==> src/rtl/load_store_unit.sv <==
`default_nettype none
// ============================================================================
//  Module      : load_store_unit
//  Description : Single-outstanding RV32I load/store initiator for dataMemory;
//                lane-aligns stores, extends loads, flags bad accesses.
//  Revision    : 1.0  initial release
// ============================================================================
module load_store_unit #(
   parameter int MEM_LATENCY = 2,
   parameter int ERR_CNT_W   = 16
) (
   input  logic                 clk,
   input  logic                 rst,
   input  logic                 req_valid,
   output logic                 req_ready,
   input  logic                 req_is_store,
   input  logic [2:0]           req_funct3,
   input  logic [31:0]          req_addr,
   input  logic [31:0]          req_wdata,
   output logic                 resp_valid,
   output logic [31:0]          resp_rdata,
   output logic                 resp_error,
   output logic [ERR_CNT_W-1:0] err_count,
   output logic                 mem_read_enable,
   output logic [3:0]           mem_read_byte_select,
   output logic [3:0]           mem_write_byte_select,
   output logic [31:0]          mem_address,
   output logic [31:0]          mem_data_in,
   input  logic [31:0]          mem_data_out
);

   typedef enum logic [1:0] {
      S_IDLE  = 2'd0,
      S_LOAD  = 2'd1,
      S_STORE = 2'd2,
      S_RESP  = 2'd3
   } state_t;

   localparam logic [1:0]           c_LAST_CNT = 2'(MEM_LATENCY - 1);
   localparam logic [ERR_CNT_W-1:0] c_ERR_MAX  = '1;

   state_t                 r_state;
   state_t                 w_state_nxt;
   logic [1:0]             r_lat_cnt;
   logic [1:0]             w_lat_cnt_nxt;
   logic [2:0]             r_funct3;
   logic [2:0]             w_funct3_nxt;
   logic [1:0]             r_lane;
   logic [1:0]             w_lane_nxt;

   logic                   r_resp_valid;
   logic                   w_resp_valid;
   logic [31:0]            r_resp_rdata;
   logic [31:0]            w_resp_rdata;
   logic                   r_resp_error;
   logic                   w_resp_error;
   logic [ERR_CNT_W-1:0]   r_err_count;
   logic [ERR_CNT_W-1:0]   w_err_count;
   logic                   r_mem_read_enable;
   logic                   w_mem_read_enable;
   logic [3:0]             r_mem_read_byte_select;
   logic [3:0]             w_mem_read_byte_select;
   logic [3:0]             r_mem_write_byte_select;
   logic [3:0]             w_mem_write_byte_select;
   logic [31:0]            r_mem_address;
   logic [31:0]            w_mem_address;
   logic [31:0]            r_mem_data_in;
   logic [31:0]            w_mem_data_in;

   logic                   w_req_ready;
   logic                   w_req_illegal;
   logic                   w_req_misaligned;
   logic                   w_req_error;
   logic [3:0]             w_store_sel;
   logic [31:0]            w_store_data;
   logic [31:0]            w_shifted;
   logic [31:0]            w_load_data;

   assign w_req_ready = (r_state == S_IDLE);

   // Request decode, evaluated on the raw inputs so the accept edge can
   // register the first-cycle strobes directly.
   always_comb begin
      if (req_is_store) begin
         w_req_illegal = (req_funct3 >= 3'd3);
      end else begin
         w_req_illegal = (req_funct3 == 3'd3) || (req_funct3 == 3'd6) ||
                         (req_funct3 == 3'd7);
      end
      w_req_misaligned = ((req_funct3[1:0] == 2'b01) && req_addr[0]) ||
                         ((req_funct3[1:0] == 2'b10) && (req_addr[1:0] != 2'b00));
      w_req_error      = w_req_illegal || w_req_misaligned;
   end

   always_comb begin
      case (req_funct3[1:0])
         2'b00: begin
            w_store_sel  = 4'b0001 << req_addr[1:0];
            w_store_data = {4{req_wdata[7:0]}};
         end
         2'b01: begin
            w_store_sel  = 4'b0011 << req_addr[1:0];
            w_store_data = {2{req_wdata[15:0]}};
         end
         default: begin
            w_store_sel  = 4'b1111;
            w_store_data = req_wdata;
         end
      endcase
   end

   assign w_shifted = mem_data_out >> {r_lane, 3'b000};

   always_comb begin
      case (r_funct3)
         3'b000:  w_load_data = {{24{w_shifted[7]}}, w_shifted[7:0]};
         3'b001:  w_load_data = {{16{w_shifted[15]}}, w_shifted[15:0]};
         3'b010:  w_load_data = mem_data_out;
         3'b100:  w_load_data = {24'd0, w_shifted[7:0]};
         3'b101:  w_load_data = {16'd0, w_shifted[15:0]};
         default: w_load_data = 32'd0;
      endcase
   end

   always_comb begin
      w_state_nxt             = r_state;
      w_lat_cnt_nxt           = r_lat_cnt;
      w_funct3_nxt            = r_funct3;
      w_lane_nxt              = r_lane;
      w_resp_valid            = 1'b0;
      w_resp_rdata            = 32'd0;
      w_resp_error            = 1'b0;
      w_err_count             = r_err_count;
      w_mem_read_enable       = 1'b0;
      w_mem_read_byte_select  = 4'b0000;
      w_mem_write_byte_select = 4'b0000;
      w_mem_address           = 32'd0;
      w_mem_data_in           = 32'd0;

      case (r_state)
         S_IDLE: begin
            if (req_valid && w_req_ready) begin
               w_funct3_nxt = req_funct3;
               w_lane_nxt   = req_addr[1:0];
               if (w_req_error) begin
                  w_state_nxt  = S_RESP;
                  w_resp_valid = 1'b1;
                  w_resp_error = 1'b1;
                  if (r_err_count != c_ERR_MAX) begin
                     w_err_count = r_err_count + 1'b1;
                  end
               end else if (req_is_store) begin
                  w_state_nxt             = S_STORE;
                  w_mem_write_byte_select = w_store_sel;
                  w_mem_data_in           = w_store_data;
                  w_mem_address           = {req_addr[31:2], 2'b00};
               end else begin
                  w_state_nxt            = S_LOAD;
                  w_lat_cnt_nxt          = 2'd0;
                  w_mem_read_enable      = 1'b1;
                  w_mem_read_byte_select = 4'b1111;
                  w_mem_address          = {req_addr[31:2], 2'b00};
               end
            end
         end
         S_LOAD: begin
            if (r_lat_cnt == c_LAST_CNT) begin
               w_state_nxt  = S_RESP;
               w_resp_valid = 1'b1;
               w_resp_rdata = w_load_data;
            end else begin
               w_lat_cnt_nxt          = r_lat_cnt + 2'd1;
               w_mem_read_enable      = 1'b1;
               w_mem_read_byte_select = 4'b1111;
               w_mem_address          = r_mem_address;
            end
         end
         S_STORE: begin
            w_state_nxt  = S_RESP;
            w_resp_valid = 1'b1;
         end
         S_RESP: begin
            w_state_nxt = S_IDLE;
         end
         default: begin
            w_state_nxt = S_IDLE;
         end
      endcase
   end

   always_ff @(posedge clk) begin
      if (rst) begin
         r_state                 <= S_IDLE;
         r_lat_cnt               <= 2'd0;
         r_funct3                <= 3'd0;
         r_lane                  <= 2'd0;
         r_resp_valid            <= 1'b0;
         r_resp_rdata            <= 32'd0;
         r_resp_error            <= 1'b0;
         r_err_count             <= '0;
         r_mem_read_enable       <= 1'b0;
         r_mem_read_byte_select  <= 4'b0000;
         r_mem_write_byte_select <= 4'b0000;
         r_mem_address           <= 32'd0;
         r_mem_data_in           <= 32'd0;
      end else begin
         r_state                 <= w_state_nxt;
         r_lat_cnt               <= w_lat_cnt_nxt;
         r_funct3                <= w_funct3_nxt;
         r_lane                  <= w_lane_nxt;
         r_resp_valid            <= w_resp_valid;
         r_resp_rdata            <= w_resp_rdata;
         r_resp_error            <= w_resp_error;
         r_err_count             <= w_err_count;
         r_mem_read_enable       <= w_mem_read_enable;
         r_mem_read_byte_select  <= w_mem_read_byte_select;
         r_mem_write_byte_select <= w_mem_write_byte_select;
         r_mem_address           <= w_mem_address;
         r_mem_data_in           <= w_mem_data_in;
      end
   end

   assign req_ready             = w_req_ready;
   assign resp_valid            = r_resp_valid;
   assign resp_rdata            = r_resp_rdata;
   assign resp_error            = r_resp_error;
   assign err_count             = r_err_count;
   assign mem_read_enable       = r_mem_read_enable;
   assign mem_read_byte_select  = r_mem_read_byte_select;
   assign mem_write_byte_select = r_mem_write_byte_select;
   assign mem_address           = r_mem_address;
   assign mem_data_in           = r_mem_data_in;

endmodule
`default_nettype wire

==> config.mk <==
export PLATFORM = ihp-sg13g2
export DESIGN_NAME = load_store_unit
export DESIGN_NICKNAME = d
export VERILOG_FILES = /design/src/rtl/load_store_unit.sv
export SDC_FILE = /design/constraint.sdc
export NUM_CORES = 1
export LEC_CHECK = 0
export BUFFER_PORTS_ARGS = -buffer_cell sg13g2_buf_2
export CORE_MARGIN = 18
export CORE_UTILIZATION = 50
export DETAILED_ROUTE_END_ITERATION = 10
export GPL_TIMING_DRIVEN = 0
export PLACE_DENSITY = 0.81
export RECOVER_POWER = 25
export SYNTH_ARGS = -nofsm -noshare
export SYNTH_HDL_FRONTEND = slang
export SYNTH_SLANG_ARGS = --single-unit
==> constraint.sdc <==
create_clock -name clk -period 3.28 [get_ports clk]
set_input_delay 0 -clock clk [delete_from_list [all_inputs] [get_ports clk]]
set_output_delay 0 -clock clk [all_outputs]
set_load 0.005 [all_outputs]
==> results.ini, run 1 <==
[critical_path]
timing.critical_path.to=resp_rdata[22]
critical_path.startpoint_type=flip-flop
worst_path_depth=10
cpPeakStageDelay_ns=0.33
r2r_start=r_lane[0]
crit_start=r_lane[0]
endpoint_arrival_time_on_the_critical_path_ns=2.17
reg2regPathDepth=10
crit_path_top_delay_cell=sg13g2_nor4_2
cp-end-kind=flip-flop
reg2reg_slack_ns=1.35
critPathTopFamily=buffers and inverters
critical_path.n_buffers_inverters=5
capturing_point_of_the_worst_reg2reg_path=resp_rdata[22]
worst_ep_required_time_ns=3.52
critPathMaxFanout=8
cell_by_cell_listing_of_the_critical_path=buf_16 -> buf_1 -> nor2b_2 -> buf_8 -> a22oi_1 -> mux2_1 -> nor4_2 -> buf_8 -> buf_1 -> a21o_1
worst-setup-path-type=reg2reg

[place]
finalWeightedCongestion=0.557
placed_cells=964
detailedPlacementHpwl_um=20100
io_buffers=221

[power_and_ir_drop]
p_sw_share_pct=17.9
share_comb_of_total_power_pct=8.9
report.power.total_mw=4.61
power.clock.fraction_pct=44.5
sequentialPowerShare_pct=46.5
total_switching_power_uw=826
vdd_ir_drop_max_mv=3.38
p_leak_nw=405
cell_internal_pwr_mw=3.78
powerDensity_nw_per_um2=271

[timing]
report.final.hold_viol_count=0
maxSlewHeadroom_pct=84.7
timing_worst_slew_pin_value_ns=0.384
fmax_mhz=518
clock-skew-final_ns=0.00722
unrepaired_setup_endpoints_after_global_routing=no
tns_ns=0
timing.final.crit_period_ns=1.93
report.final.slew_viol_count=0
timing.final.crit_share_pct=58.9
final-setup-viol-count=0
pins_over_their_fanout_limit=1
final.hold.worst_slack_ns=0.0341

[synth]
synth_top_cells_by_area=sg13g2_dfrbpq_1, sg13g2_a21oi_1, sg13g2_nor2_1, sg13g2_a22oi_1, sg13g2_nand2_1
synth_top_flop_cell=sg13g2_dfrbpq_1
synth_warnings=1
synth.largest_area_cell=sg13g2_dfrbpq_1
yosys.cell_types.count=39
syn_area_um2=10600
yosys.area.top_type_share_pct=58.4
yosys_register_bits=126
synthesis.instances=585
synth_seq_area_share_pct=58.4
syn-mean-instance-area_um2=18.1

[clock_network]
cts.clk_slew.worst_paths_ns=0.03
clkSinkCount=126
clock_tree.htree_level_count=5
clock_tree.buffer_depth=3
cts_tree=built
cts_inserted_buffers=49
insertion_delay_ns=0.36
clk_root_buffer_cell=sg13g2_buf_8

[die]
num_io_pins=227
tap-cell-count=0
die_width_um=181
die_span_in_y_um=181
placeableCoreArea_um2=20800
initial_standard_cell_utilization_of_the_core_pct=50.8
fp.dieArea_um2=32900
rows=38

[drt]
initialDrtViolationCount=562
metal3RoutedLength_um=12400
vias_per_cell=5.68
routed_wl_um=32900
dr.pass1.iters=5
ant_nets=0
wirelength_metal2_um=17800
drc=0
metal4_wire_length_um=2690
drt-wirelength-per-cell_um=29.1
vias=6417

[cells_and_area]
fillers=746
signed_area_change_from_the_synthesized_netlist_to_the_final_layout_pct=60.7
final_net_count=1232
layout-drive-gt1-share_pct=21.0
final-seq-area_um2=6170
num_antenna_cells=0
final_core_util_pct=81.6
final-instance-count-excl-fill=1129
multiInputGateArea_um2=3780

[global_routing]
antenna_found_initial=0
grt-ovfl-total=0
grtUsageTotal_pct=13.2
first_global_vias=6443
largest_net_degree_at_the_start_of_global_routing=17
grt_first_pass_wirelength_um=49200

[outcome]
status=finished, violations left
violations=fanout limit

[job]
max-cap-violations=0

[worst_hold_path]
holdCritPathClass=in2reg
hold_start=req_funct3[0]

-- synthesized netlist by cell type (2+ instances only) --
cell	n
sg13g2_o21ai_1	16
sg13g2_nor3_1	10
sg13g2_or2_1	4
sg13g2_and4_1	5
sg13g2_a21oi_1	70
sg13g2_nor2b_1	10
sg13g2_inv_2	2
sg13g2_buf_4	5
sg13g2_dfrbpq_1	126
sg13g2_nand2b_1	10
sg13g2_buf_1	32
sg13g2_a21o_1	17
sg13g2_buf_2	8
sg13g2_buf_8	4
sg13g2_a22oi_1	45
sg13g2_nor2_2	2
sg13g2_nand2_1	48
sg13g2_nand3_1	3
sg13g2_nand4_1	6
sg13g2_nor2_1	85
sg13g2_xor2_1	3
sg13g2_nor4_1	6
sg13g2_xnor2_1	7
sg13g2_and2_1	19
sg13g2_inv_1	14
sg13g2_nor4_2	4
sg13g2_mux2_1	12
-- cell type report --
class	count	area share [%]
Buffer	50	3.04
Clock buffer	49	8.85
Clock inverter	2	0.0641
Inverter	16	0.534
Multi-Input combinational cell	391	22.2
Sequential cell	126	36.3
Tie cell	128	5.47
Timing Repair Buffer	367	23.5
-- routing by layer --
metal | global-route usage, % | part of all wire (%) | vias up
Metal5 | 0 | 0 | -
Metal4 | 1.20 | 8.2 | 0
Metal3 | 17.3 | 38 | 355
Metal2 | 36.8 | 54 | 2998
Metal1 | - | - | 3064
-- metrics by stage --
step                      worst slack, ns  instance area, um^2
after floorplan                      2.04                11500
after global placement               1.88                13500
after CTS                            1.43                17100
final                                1.35                17000
after detailed placement             1.45                13700
after global routing                 1.28                17000
-- worst min-delay path: cells and delay by family --
family,cells,cell delay [ns]
AO/OA/AOI/OAI,2,0.13
buffers and inverters,2,0.16
AND/OR/NAND/NOR,2,0.07
-- registers in the layout, summed over array words and instances, names as in the netlist --
signal / cells
err_count: 16
resp_rdata: 32
r_funct3: 3
mem_read_byte_select: 1
mem_address: 30
resp_valid: 1
r_state: 2
r_lane: 2
mem_write_byte_select: 4
resp_error: 1
mem_data_in: 32
r_lat_cnt: 2
-- logic make-up (layout without fill, tap and decap cells) --
| logic type | count (synthesis) | in the layout | synth area share (%) |
|---|---|---|---|
| simple gates | 219 | 219 | 17.8 |
| compound gates | 149 | 149 | 14.2 |
| flops | 126 | 126 | 58.4 |
| buf+inv | 66 | 484 | 5.75 |
| mux | 13 | 13 | 2.42 |
| xor+xnor | 10 | 10 | 1.37 |
| other cells | 2 | 128 | 0.137 |
-- power groups by stage --
stage / sequential (mW) / clock, mW / combinational (mW)
2_1_floorplan: 2.16 / 0 / 0.165
3_3_place_gp: 2.16 / 0 / 0.275
3_5_place_dp: 2.16 / 0 / 0.290
4_1_cts: 2.15 / 2.04 / 0.387
5_1_grt: 2.15 / 2.13 / 0.443
6_report: 2.15 / 2.05 / 0.412
-- cells in the final DEF, fill, tap and decap left out, drive strengths merged, types with 4 or more instances in the layout --
cell and count:
dlygate4sd3 114, tiehi 126, a21o 17, a21oi 70
mux2 12, inv 18, and4 5, nor2 87
nor2b 11, dfrbpq 126, nor4 10, or2 4
o21ai 16, a22oi 45, xnor2 7, nor3 11
nand2b 10, buf 352, and2 19, nand2 49
nand4 6
-- how the worst min path moves through the flow --
stage,cells after the start,end
finish,6,mem_data_in[26]
global route,6,mem_data_in[26]
CTS,6,mem_data_in[25]
detailed placement,2,mem_data_in[6]
global placement,3,mem_address[23]
floorplan,1,mem_data_in[0]
-- repair_timing --
item,in CTS,in global routing
hold endpoints to repair,107,0
setup buffers,0,0
gates resized for setup,0,0
hold buffers,114,0
No activity file was read; power rests on OpenSTA's default activity.
==> inputs of run 2 (changes only) <==
clock period = 1.99 ns   (was 3.28 ns; I/O delays follow)
==> results.ini, run 2 (synthesis results as in run 1) <==
[cells_and_area]
layout-drive-gt1-share_pct=21.0  ; unchanged
num_antenna_cells=0  ; unchanged
most_frequent_cells_in_the_layout=sg13g2_buf_2, sg13g2_buf_1, sg13g2_dfrbpq_1, sg13g2_tiehi, sg13g2_dlygate4sd3_1  ; unchanged
post-route-cell-area_um2=17000  ; unchanged
layout.cells.most_common=sg13g2_buf_2  ; unchanged
final-instance-count-excl-fill=1129  ; unchanged
final_net_count=1232  ; unchanged
signed_area_change_from_the_synthesized_netlist_to_the_final_layout_pct=60.7  ; unchanged

[timing]
timing.final.crit_share_pct=95.9  ; was 58.9%
report.final.slew_viol_count=0  ; unchanged
report.final.hold_viol_count=0  ; unchanged
maxSlewHeadroom_pct=84.8  ; was 84.7%
pins_over_their_fanout_limit=1  ; unchanged
tns_ns=0  ; unchanged
fmax_mhz=524  ; was 518 MHz
final.hold.worst_slack_ns=0.0341  ; about the same
timing_worst_slew_pin_value_ns=0.381  ; was 0.384 ns
final-setup-viol-count=0  ; unchanged
unrepaired_setup_endpoints_after_global_routing=no  ; unchanged
timing.final.crit_period_ns=1.91  ; was 1.93 ns
clock-skew-final_ns=0.00721  ; was 0.00722 ns

[global_routing]
grtUsageTotal_pct=13.2  ; unchanged
grt-ovfl-total=0  ; unchanged
antenna_found_initial=0  ; unchanged
grt_first_pass_wirelength_um=49200  ; unchanged
first_global_vias=6443  ; unchanged
largest_net_degree_at_the_start_of_global_routing=17  ; unchanged

[die]
tap-cell-count=0  ; unchanged
placeableCoreArea_um2=20800  ; unchanged
die_width_um=181  ; unchanged
rows=38  ; unchanged
initial_standard_cell_utilization_of_the_core_pct=50.8  ; unchanged
fp.dieArea_um2=32900  ; unchanged
die_span_in_y_um=181  ; unchanged
num_io_pins=227  ; unchanged

[critical_path]
endpoint_arrival_time_on_the_critical_path_ns=2.15  ; was 2.17 ns
worst-setup-path-type=reg2reg  ; unchanged
worst_ep_required_time_ns=2.23  ; was 3.52 ns
cp-end-kind=flip-flop  ; unchanged
critPathMaxFanout=8  ; unchanged
critical_path.startpoint_type=flip-flop  ; unchanged

[job]
max-cap-violations=0  ; unchanged

[drt]
drc=0  ; unchanged
initialDrtViolationCount=562  ; unchanged
vias=6421  ; was 6417
drt-wirelength-per-cell_um=29.1  ; about the same
vias_per_cell=5.69  ; was 5.68
dr.pass1.iters=5  ; unchanged
routed_wl_um=32900  ; about the same
ant_nets=0  ; unchanged

[place]
place_area_um2=13700  ; unchanged
io_buffers=221  ; unchanged
finalWeightedCongestion=0.557  ; unchanged
placed_cells=964  ; unchanged
detailedPlacementHpwl_um=20100  ; unchanged

[power_and_ir_drop]
p_leak_nw=405  ; about the same
vdd_ir_drop_max_mv=5.57  ; was 3.38 mV
powerDensity_nw_per_um2=447  ; was 271 nW/um^2
report.power.total_mw=7.60  ; was 4.61 mW

[clock_network]
insertion_delay_ns=0.36  ; about the same
cts_tree=built  ; unchanged
clk_root_buffer_cell=sg13g2_buf_8  ; unchanged
cts.clk_slew.worst_paths_ns=0.03  ; about the same
clock_tree.buffer_depth=3  ; unchanged
cts_inserted_buffers=49  ; unchanged
clock_tree.htree_level_count=5  ; unchanged
clkSinkCount=126  ; unchanged

[worst_hold_path]
holdCritPathClass=in2reg  ; unchanged

[outcome]
violations=fanout limit  ; unchanged
status=finished, violations left  ; unchanged

run 2: cell counts in the layout (fill, tap and decap cells not counted):
Identical to the previous run, type by type.
run 2: power breakdown:
part           internal (mW)  switching (mW)
sequential              3.51          0.0234
combinational          0.342           0.337
clock                   2.38            1.00
run 2: path summary, 6_finish.rpt:
check / start / to / slack, ns / cells after the start
min: req_funct3[0] / mem_data_in[26] / 0.03 / 6
max: r_funct3[1] / resp_rdata[5] / 0.08 / 8
min reg2reg: r_lat_cnt[1] / r_lat_cnt[1] / 0.28 / 2
max reg2reg: r_funct3[1] / resp_rdata[5] / 0.08 / 8
run 2: metrics by stage:
| step | utilization (%) | worst slack (ns) |
|---|---|---|
| 2_1_floorplan | - | 0.746 |
| 3_3_place_gp | 64.8 | 0.585 |
| 3_5_place_dp | 65.9 | 0.164 |
| 4_1_cts | 82.1 | 0.135 |
| 5_1_grt | 81.6 | 0.0151 |
| 6_report | 81.6 | 0.0814 |
run 2: layout make-up:
| type | count | area, um^2 |
|---|---|---|
| plain buffers | 50 | 517 |
| inverters | 16 | 90.7 |
| repair buffers | 367 | 3990 |
| flip-flops and latches | 126 | 6170 |
| tie cells | 128 | 929 |
| fillers | 746 | 3830 |
| clock buffers | 49 | 1500 |
| multi-input cells | 391 | 3780 |
| clock inverters | 2 | 10.9 |
run 2: routing by layer:
layer | up-vias | track usage, % | wire length (um)
Metal1 | 3064 | - | -
Metal2 | 3005 | 36.8 | 17800
Metal3 | 352 | 17.3 | 12400
Metal4 | 0 | 1.20 | 2660
Metal5 | - | 0 | 0
run 2: critical path: stages (launching register included):
cell	delay (ns)
sg13g2_dfrbpq_1	0.22
sg13g2_inv_2	0.07
sg13g2_buf_1	0.17
sg13g2_nor3_2	0.30
sg13g2_buf_1	0.18
sg13g2_buf_1	0.21
sg13g2_a22oi_1	0.14
sg13g2_dlygate4sd3_1	0.43
sg13g2_nor2_1	0.07
run 2: what timing repair did:
action                                  4_1_cts  5_1_grt
setup buffers                                 0        0
endpoints found under the setup margin        0        6
gates resized for setup                       0        0
hold buffers                                114        0
hold endpoints to repair                    107        0
==> inputs of run 3 (changes only) <==
RECOVER_POWER = 50   (was 25)
==> results.ini, run 3 (synthesis results as in run 1) <==
[power_and_ir_drop]
cell_internal_pwr_mw=6.23  ; was 6.24 mW
total_switching_power_mw=1.36  ; about the same
p_leak_nw=402  ; was 405 nW
sequentialPowerShare_pct=46.6  ; was 46.5%
share_comb_of_total_power_pct=8.8  ; was 8.9%
vdd_ir_drop_max_mv=5.61  ; was 5.57 mV
powerDensity_nw_per_um2=450  ; was 447 nW/um^2
power.clock.fraction_pct=44.6  ; was 44.5%
p_sw_share_pct=18.0  ; was 17.9%

[worst_hold_path]
whs_path_depth=6  ; unchanged
holdPathEnd=mem_data_in[26]  ; unchanged
hold_start=req_funct3[0]  ; unchanged
holdCritPathClass=in2reg  ; unchanged

[die]
num_io_pins=227  ; unchanged
initial_standard_cell_utilization_of_the_core_pct=50.8  ; unchanged
die_span_in_y_um=181  ; unchanged
fp.dieArea_um2=32900  ; unchanged
die_width_um=181  ; unchanged
rows=38  ; unchanged
placeableCoreArea_um2=20800  ; unchanged
tap-cell-count=0  ; unchanged

[timing]
report.final.hold_viol_count=0  ; unchanged
final-setup-viol-count=0  ; unchanged
timing.final.crit_share_pct=95.1  ; was 95.9%
timing_worst_slew_pin_value_ns=0.379  ; was 0.381 ns
maxSlewHeadroom_pct=84.9  ; was 84.8%
report.final.slew_viol_count=0  ; unchanged
pins_over_their_fanout_limit=1  ; unchanged
final.hold.worst_slack_ns=0.0418  ; was 0.0341 ns
tns_ns=0  ; unchanged
clock-skew-final_ns=0.00658  ; was 0.00721 ns
unrepaired_setup_endpoints_after_global_routing=no  ; unchanged
timing.final.crit_period_ns=1.89  ; was 1.91 ns
fmax_mhz=528  ; was 524 MHz

[critical_path]
worst-setup-path-type=reg2reg  ; unchanged
cpPeakStageDelay_ns=0.30  ; was 0.43 ns
endpoint_arrival_time_on_the_critical_path_ns=2.13  ; was 2.15 ns
worst_ep_required_time_ns=2.23  ; about the same
r2r_start=r_lane[0]  ; was r_funct3[1]
cell_by_cell_listing_of_the_critical_path=buf_16 -> buf_1 -> nor2b_2 -> buf_8 -> a22oi_1 -> mux2_1 -> nor4_2 -> buf_8 -> buf_1 -> a21o_1  ; was inv_2 -> buf_1 -> nor3_2 -> buf_1 -> buf_1 -> a22oi_1 -> dlygate4sd3_1 -> nor2_1
critical_path.startpoint_type=flip-flop  ; unchanged
critPathTopFamily=buffers and inverters  ; unchanged
cp-end-kind=flip-flop  ; unchanged
crit_path_top_delay_cell=sg13g2_nor4_2  ; was sg13g2_dlygate4sd3_1
worst_path_depth=10  ; was 8
critical_path.n_buffers_inverters=5  ; unchanged
reg2regPathDepth=10  ; was 8
reg2reg_slack_ns=0.1  ; was 0.08 ns
critPathMaxFanout=8  ; unchanged
capturing_point_of_the_worst_reg2reg_path=resp_rdata[22]  ; was resp_rdata[5]

[global_routing]
largest_net_degree_at_the_start_of_global_routing=17  ; unchanged
first_global_vias=6443  ; unchanged
grtUsageTotal_pct=13.2  ; unchanged
antenna_found_initial=0  ; unchanged
grt_first_pass_wirelength_um=49200  ; unchanged
grt-ovfl-total=0  ; unchanged

[cells_and_area]
num_antenna_cells=0  ; unchanged
final_net_count=1232  ; unchanged
final-seq-area_um2=6170  ; unchanged
layout-drive-gt1-share_pct=15.6  ; was 21.0%
most_frequent_cells_in_the_layout=sg13g2_buf_1, sg13g2_dfrbpq_1, sg13g2_tiehi  ; was sg13g2_buf_2, sg13g2_buf_1, sg13g2_dfrbpq_1, sg13g2_tiehi, sg13g2_dlygate4sd3_1
signed_area_change_from_the_synthesized_netlist_to_the_final_layout_pct=59.6  ; was 60.7%
fillers=784  ; was 746
layout.cells.most_common=sg13g2_buf_1  ; was sg13g2_buf_2
multiInputGateArea_um2=3780  ; unchanged

[place]
detailedPlacementHpwl_um=20100  ; unchanged
finalWeightedCongestion=0.557  ; unchanged
io_buffers=221  ; unchanged

[drt]
drc=0  ; unchanged
initialDrtViolationCount=534  ; was 562
dr.pass1.iters=5  ; unchanged
vias=6368  ; was 6421
drt-wirelength-per-cell_um=29.0  ; was 29.1 um
routed_wl_um=32800  ; was 32900 um
vias_per_cell=5.64  ; was 5.69
ant_nets=0  ; unchanged

[clock_network]
clkSinkCount=126  ; unchanged
cts_inserted_buffers=49  ; unchanged
post_cts.resized_instances=0  ; unchanged
clock_tree.htree_level_count=5  ; unchanged
cts_tree=built  ; unchanged
insertion_delay_ns=0.36  ; about the same
clock_tree.buffer_depth=3  ; unchanged
cts.clk_slew.worst_paths_ns=0.03  ; about the same
clk_root_buffer_cell=sg13g2_buf_8  ; unchanged

[outcome]
violations=fanout limit  ; unchanged
status=finished, violations left  ; unchanged

[job]
max-cap-violations=0  ; unchanged

[run 3: final cells by class]
| type | count | area share [%] |
|---|---|---|
| clock buffer | 49 | 8.91 |
| sequential | 126 | 36.6 |
| multi-input combinational | 391 | 22.4 |
| inverter | 16 | 0.537 |
| timing repair buffer | 367 | 23.0 |
| buffer | 50 | 3.05 |
| clock inverter | 2 | 0.0645 |
| tie | 128 | 5.50 |
[run 3: how the worst max path moves through the flow]
| stage | start | to | slack (ns) |
|---|---|---|---|
| global route | r_lane[0] | resp_rdata[20] | 0.02 |
| floorplan | r_lane[0] | resp_rdata[16] | 0.75 |
| global placement | r_lane[0] | resp_rdata[22] | 0.59 |
| finish | r_lane[0] | resp_rdata[22] | 0.1 |
| detailed placement | r_lane[0] | resp_rdata[17] | 0.16 |
| CTS | r_lane[0] | resp_rdata[22] | 0.14 |
[run 3: power groups by stage]
stage,Clock (mW),Combinational [mW],Sequential (mW)
floorplan,0,0.272,3.56
detailed placement,0,0.477,3.56
finish,3.39,0.671,3.54
CTS,3.36,0.639,3.54
global route,3.52,0.723,3.54
global placement,0,0.453,3.56
[run 3: worst reg2reg max path, stage by stage, from the launching register on]
cell             delay (ns)
sg13g2_dfrbpq_1        0.22
sg13g2_buf_16          0.10
sg13g2_buf_1           0.19
sg13g2_nor2b_2         0.18
sg13g2_buf_8           0.09
sg13g2_a22oi_1         0.08
sg13g2_mux2_1          0.15
sg13g2_nor4_2          0.30
sg13g2_buf_8           0.17
sg13g2_buf_1           0.16
sg13g2_a21o_1          0.13
[run 3: timing repair]
item,in CTS,in global routing
endpoints found under the setup margin,0,6
hold buffers,114,0
setup buffers,0,0
endpoints found under the hold margin,107,0
[run 3: per-layer routing]
metal / wire, um / track usage, % / part of all wire [%]
Metal2: 17900 / 36.8 / 55
Metal3: 12400 / 17.3 / 38
Metal4: 2470 / 1.20 / 7.5
Metal5: 47 / 0 / 0.14
[run 3: through the flow]
| stage | setup WS (ns) | utilization (%) | cells | area (um^2) | power, mW |
|---|---|---|---|---|---|
| 2_1_floorplan | 0.746 | - | 711 | 11500 | 3.83 |
| 3_3_place_gp | 0.585 | 64.8 | 932 | 13500 | 4.01 |
| 3_5_place_dp | 0.164 | 65.9 | 964 | 13700 | 4.04 |
| 4_1_cts | 0.135 | 82.1 | 1129 | 17100 | 7.53 |
| 5_1_grt | 0.0151 | 81.1 | 1129 | 16900 | 7.78 |
| 6_report | 0.0973 | 81.1 | 1129 | 16900 | 7.59 |
